### src/rtl/alu_dispatch.sv
// Purpose: serial issue/writeback controller between instruction fetch and a fixed-latency ALU.
// Latency: acceptance edge to register/flag writeback edge is 2+ALU_LATENCY cycles; one instruction per 3+ALU_LATENCY cycles.
// Backpressure: instr_ready is high only in IDLE; a presented instruction is held by the source until accepted.
//
// Ports:
//   clk, rst                       clock and synchronous active-high reset
//   instr, instr_valid, instr_ready instruction handshake ([15:12] op, [11:9] dest, [8:6] src1,
//                                  [5:3] src2, [2] wb_en, [1] flags_en, [0] use_cin)
//   alu_en/opcode/dest/op1/op2/cin ALU issue side (alu_en pulses once, the rest hold)
//   alu_result/flags/dest_in       ALU return side, sampled only in WB
//   flags, busy                    architectural flags and "not IDLE" status
//   dbg_we/addr/wdata/rdata        debug register preload (IDLE only) and combinational readback
module alu_dispatch #(
   parameter int WIDTH       = 32,
   parameter int OPCODE      = 4,
   parameter int REGS_CODING = 3,
   parameter int FLAGS       = 4,
   parameter int CARRY       = 0,
   parameter int ALU_LATENCY = 1,
   parameter int INSTR_W     = 16
) (
   input  logic                   clk,
   input  logic                   rst,
   input  logic [INSTR_W-1:0]     instr,
   input  logic                   instr_valid,
   output logic                   instr_ready,
   output logic                   alu_en,
   output logic [OPCODE-1:0]      alu_opcode,
   output logic [REGS_CODING-1:0] alu_dest,
   output logic [WIDTH-1:0]       alu_op1,
   output logic [WIDTH-1:0]       alu_op2,
   output logic                   alu_cin,
   input  logic [WIDTH-1:0]       alu_result,
   input  logic [FLAGS-1:0]       alu_flags,
   input  logic [REGS_CODING-1:0] alu_dest_in,
   output logic [FLAGS-1:0]       flags,
   output logic                   busy,
   input  logic                   dbg_we,
   input  logic [REGS_CODING-1:0] dbg_addr,
   input  logic [WIDTH-1:0]       dbg_wdata,
   output logic [WIDTH-1:0]       dbg_rdata
);

   localparam int NREGS  = 1 << REGS_CODING;
   localparam int OP_LSB = INSTR_W - OPCODE;
   localparam int DS_LSB = OP_LSB - REGS_CODING;
   localparam int S1_LSB = DS_LSB - REGS_CODING;
   localparam int S2_LSB = S1_LSB - REGS_CODING;
   localparam logic [2:0] CNT_INIT = 3'(ALU_LATENCY - 1);

   typedef enum logic [1:0] {IDLE, ISSUE, WAIT, WB} state_t;

   state_t                 state;
   state_t                 state_nxt;
   logic [2:0]             wait_cnt;
   logic [WIDTH-1:0]       regs [NREGS];
   logic                   wb_en_q;
   logic                   flags_en_q;
   logic                   tag_err;
   logic                   accept;
   logic                   tag_miss;

   // Instruction field decode
   logic [OPCODE-1:0]      f_opcode;
   logic [REGS_CODING-1:0] f_dest;
   logic [REGS_CODING-1:0] f_src1;
   logic [REGS_CODING-1:0] f_src2;

   assign f_opcode = instr[OP_LSB +: OPCODE];
   assign f_dest   = instr[DS_LSB +: REGS_CODING];
   assign f_src1   = instr[S1_LSB +: REGS_CODING];
   assign f_src2   = instr[S2_LSB +: REGS_CODING];

   assign accept    = instr_valid && (state == IDLE);
   assign tag_miss  = (alu_dest_in != alu_dest);
   assign dbg_rdata = regs[dbg_addr];

   // ---------------- FSM ----------------
   always_ff @(posedge clk) begin
      if (rst) begin
         state <= IDLE;
      end else begin
         state <= state_nxt;
      end
   end

   always_comb begin
      state_nxt   = state;
      instr_ready = 1'b0;
      alu_en      = 1'b0;
      busy        = 1'b1;
      unique case (state)
         IDLE: begin
            instr_ready = 1'b1;
            busy        = 1'b0;
            if (instr_valid) begin
               state_nxt = ISSUE;
            end
         end
         ISSUE: begin
            alu_en    = 1'b1;
            state_nxt = WAIT;
         end
         WAIT: begin
            if (wait_cnt == 3'd0) begin
               state_nxt = WB;
            end
         end
         WB: begin
            state_nxt = IDLE;
         end
         default: begin
            state_nxt = IDLE;
         end
      endcase
   end

   // Counts the remaining WAIT cycles; loaded in ISSUE so WAIT lasts ALU_LATENCY cycles.
   always_ff @(posedge clk) begin
      if (rst) begin
         wait_cnt <= 3'd0;
      end else if (state == ISSUE) begin
         wait_cnt <= CNT_INIT;
      end else if (state == WAIT && wait_cnt != 3'd0) begin
         wait_cnt <= wait_cnt - 3'd1;
      end
   end

   // ---------------- Issue registers ----------------
   // Captured once at acceptance and held until the next acceptance, so the ALU
   // sees stable operands during and after the alu_en pulse.
   always_ff @(posedge clk) begin
      if (rst) begin
         alu_opcode <= '0;
         alu_dest   <= '0;
         alu_op1    <= '0;
         alu_op2    <= '0;
         alu_cin    <= 1'b0;
         wb_en_q    <= 1'b0;
         flags_en_q <= 1'b0;
      end else if (accept) begin
         alu_opcode <= f_opcode;
         alu_dest   <= f_dest;
         alu_op1    <= regs[f_src1];
         alu_op2    <= regs[f_src2];
         alu_cin    <= instr[0] & flags[CARRY];
         wb_en_q    <= instr[2];
         flags_en_q <= instr[1];
      end
   end

   // ---------------- Register file, flags, writeback ----------------
   // Debug writes only land in IDLE and WB writes only in WB, so the two never
   // collide. An operand read at acceptance sees the pre-debug-write value.
   always_ff @(posedge clk) begin
      if (rst) begin
         for (int i = 0; i < NREGS; i++) begin
            regs[i] <= '0;
         end
         flags   <= '0;
         tag_err <= 1'b0;
      end else begin
         if (state == IDLE && dbg_we) begin
            regs[dbg_addr] <= dbg_wdata;
         end
         if (state == WB) begin
            // A returned tag that disagrees with the issued dest means the result
            // is not ours: drop both register and flag update, remember the event.
            tag_err <= tag_err | tag_miss;
            if (wb_en_q && !tag_miss) begin
               regs[alu_dest_in] <= alu_result;
            end
            if (flags_en_q && !tag_miss) begin
               flags <= alu_flags;
            end
         end
      end
   end

endmodule

### config.mk
export PLATFORM = ihp-sg13g2
export DESIGN_NAME = alu_dispatch
export DESIGN_NICKNAME = d
export VERILOG_FILES = /design/src/rtl/alu_dispatch.sv
export SDC_FILE = /design/constraint.sdc
export NUM_CORES = 1
export LEC_CHECK = 0
export ABC_AREA = 1
export BUFFER_PORTS_ARGS = -buffer_cell sg13g2_buf_1
export CAP_MARGIN = 0
export CORE_MARGIN = 30
export CORE_UTILIZATION = 40
export DETAILED_ROUTE_END_ITERATION = 16
export MAX_ROUTING_LAYER = Metal4
export PLACE_DENSITY = 0.66
export SYNTH_ARGS = -nofsm -noshare
export SYNTH_HDL_FRONTEND = slang
export SYNTH_SLANG_ARGS = --single-unit
### constraint.sdc
create_clock -name clk -period 1.6 [get_ports clk]
set_input_delay 0.16 -clock clk [delete_from_list [all_inputs] [get_ports clk]]
set_output_delay 0.16 -clock clk [all_outputs]
set_load 0.02 [all_outputs]
==> impl_metrics.env <==
export IMPL_viasPerCell=6.156
export IMPL_slew_violations=0
export IMPL_setup_worst_path_start="dbg_addr[2]"
export IMPL_nWellTaps=0
export IMPL_r2r_start="alu_dest[1]"
export IMPL_ys_ff_latch=339
export IMPL_hold_start="instr[14]"
export IMPL_critPathMaxStageDelay_ns=0.18
export IMPL_grt_overflow=0
export IMPL_clock_fmax_ghz=0.6560
export IMPL_cts_sinks=339
export IMPL_yosys_warnings=1
export IMPL_syn_inst=2914
export IMPL_worst_slew_pin_slew_ns=0.3752
export IMPL_total_power_w=0.02249
export IMPL_rsz0062_at_grt="yes"
export IMPL_cts_hold_buf=0
export IMPL_critPathLaunchType="primary input"
export IMPL_grt_pass1_wl_mm=166.3
export IMPL_hold_class="in -> reg"
export IMPL_cp_cell_sequence="buf_1, buf_8, buf_4, buf_1, buf_1, nand2_1, o21ai_1, a21oi_1, a22oi_1, buf_1"
export IMPL_multiInputGateArea_um2=19520
export IMPL_setup_viol_count_final=0
export IMPL_cts_root_buffer="buf_16"
export IMPL_critPathKind="in -> out"
export IMPL_cp_required_ns=1.44
export IMPL_wl_per_cell_um=30.48
export IMPL_routed_wl_mm=114.2
export IMPL_antenna_found_initial=1
export IMPL_drtIter0Drc=1370
export IMPL_crit_fanout=8
export IMPL_coreArea_um2=105600
export IMPL_rows=86
export IMPL_dr_pass1_iters=4
export IMPL_grt_pass1_vias=22790
export IMPL_cpMaxStageDelayCell="buf_1"
export IMPL_fill_cells=6387
export IMPL_die_y_um=385.3
export IMPL_grt_usage_pct=13.33
export IMPL_leakage_nw=3761
export IMPL_cts_tree="done"
export IMPL_globalplace_congestion=0.6593
export IMPL_status="finished, final reports clean"
export IMPL_io_buffer_count=204
export IMPL_cpMostUsedCell="buf_1"
export IMPL_final_util_pct=47.41
export IMPL_grt_max_degree=9
export IMPL_die_x_um=385.3
export IMPL_finalCritPeriodShare_pct=95.27
export IMPL_ant_nets=0
export IMPL_post_route_min_period_ns=1.524
export IMPL_hold_viol=0
export IMPL_synth_area_um2=42330
export IMPL_crit_arrival_ns=1.36
export IMPL_die_area_um2=148500
export IMPL_clk_latency_ns=0.29
export IMPL_drive_gt1_share_pct=15.48
export IMPL_drv_cap=0
export IMPL_initial_core_util_pct=40.07
export IMPL_cts_max_level=3
export IMPL_relSlewSlack_pct=85.04
export IMPL_avgSynthCellArea_um2=14.53
export IMPL_cts_buffers=52
export IMPL_ys_types=25
export IMPL_peakVddDrop_uv=14920
export IMPL_ios=205
export IMPL_dp_hpwl_mm=91.50
export IMPL_vias=23070
export IMPL_drc=0
export IMPL_regArea_um2=16610
export IMPL_cts_buffer_depth=3
export IMPL_power_density_nw_per_um2=449.1
export IMPL_synth_seq_area_share_pct=39.23
export IMPL_fin_skew_ns=0.01110
export IMPL_cts_clk_slew_worst_paths_ns=0.02
export IMPL_end_kind="output port"
export IMPL_drv_fanout=0
export IMPL_final_nets=3836
export IMPL_area_growth_pct=18.30
==> area by class of cell <==
class / count / area share [%]
tie: 339 / 4.913
inverter: 159 / 1.732
sequential: 339 / 33.18
timing repair buffer: 775 / 15.93
antenna: 1 / 0.01087
clock buffer: 58 / 5.253
multi-input combinational: 2076 / 38.98
==> metrics by stage <==
step / setup slack (ns) / instance area [um2] / setup TNS [ns] / instances / hold WS, ns
finish: 0.07572 / 50080 / 0 / 3747 / 0.07747
global route: -0.05289 / 50080 / -2.223 / 3747 / 0.03123
CTS: 0.01555 / 49080 / 0 / 3727 / 0.01637
detailed placement: -0.06657 / 46370 / -1.406 / 3666 / 0.2752
global placement: -0.03795 / 46350 / -1.088 / 3662 / 0.2711
floorplan: 0.1649 / 44790 / 0 / 3252 / 0.2581
==> path summary, 6_finish.rpt <==
kind,slack (ns),cells past startpoint,to
max reg2reg,0.08,13,regs[5][16]
min,0.08,3,alu_opcode[2]
max,0.08,10,dbg_rdata[20]
min reg2reg,0.28,2,wait_cnt[2]
==> kinds of logic after synthesis <==
logic type	after synthesis	share of synthesized area, %
compound gates	926	20.11
xor+xnor	6	0.2057
buf+inv	498	14.75
flops	339	39.23
mux	32	1.372
other cells	1	0.01714
simple gates	1112	24.31
==> sequential cells by signal, summed over array words and instances (netlist names), 2 cells and up <==
| name | cells |
|---|---|
| alu_dest | 3 |
| alu_op1 | 32 |
| alu_op2 | 32 |
| alu_opcode | 4 |
| flags | 4 |
| regs | 256 |
| state | 2 |
| wait_cnt | 3 |
==> power breakdown <==
part	switching (W)	internal [W]	total (W)
registers	0.000134	0.0119	0.0120
logic	0.00163	0.000877	0.00251
clock network	0.00271	0.00527	0.00798
==> routing by layer <==
| layer | up-vias | GRT usage, % | wire length, um |
|---|---|---|---|
| Metal5 | - | - | 0 |
| Metal4 | 0 | 0.1672 | 4450 |
| Metal3 | 739 | 17.58 | 57290 |
| Metal2 | 10630 | 21.16 | 52460 |
| Metal1 | 11700 | - | - |
==> cell usage after synthesis <==
master / count / area [um2]
a21oi_1: 432 / 3919
a22oi_1: 64 / 694.3
buf_1: 164 / 1190
buf_16: 56 / 2540
buf_2: 78 / 707.6
buf_4: 3 / 43.55
buf_8: 38 / 896.3
dfrbpq_1: 339 / 16610
inv_1: 159 / 865.5
mux2_1: 32 / 580.6
nand2_1: 152 / 1103
nand2_2: 258 / 2809
nand2b_1: 33 / 299.4
nand3_1: 649 / 5888
nor2_1: 7 / 50.80
nor2_2: 4 / 43.55
nor2b_1: 2 / 18.14
nor2b_2: 2 / 25.40
nor3_1: 3 / 27.22
nor3_2: 1 / 16.33
nor4_1: 1 / 10.89
o21ai_1: 430 / 3901
tiehi: 1 / 7.258
xnor2_1: 3 / 43.55
xor2_1: 3 / 43.55
==> worst max-delay path, delay by kind of cell <==
family	cells	cell delay [ns]
AOI/OAI and AO/OA	3	0.26
buffers and inverters	6	0.86
and+or+nand+nor	1	0.08
==> layout by cell type, fill, tap and decap left out, drive strengths merged <==
| cell type | n |
|---|---|
| a21oi | 432 |
| a22oi | 64 |
| antennanp | 1 |
| buf | 833 |
| dfrbpq | 339 |
| inv | 159 |
| mux2 | 32 |
| nand2 | 410 |
| nand2b | 33 |
| nand3 | 649 |
| nor2 | 11 |
| nor2b | 4 |
| nor3 | 4 |
| nor4 | 1 |
| o21ai | 430 |
| tiehi | 339 |
| xnor2 | 3 |
| xor2 | 3 |
==> repair_timing <==
action / in CTS / in global routing
hold endpoints to repair: 0 / 0
gates resized for setup: 4 / 128
setup buffers: 3 / 19
cloned: 0 / 0
endpoints found under the setup margin: 106 / 255
pin swaps: 3 / 40
Note: power is estimated with default switching activity, not from simulation.
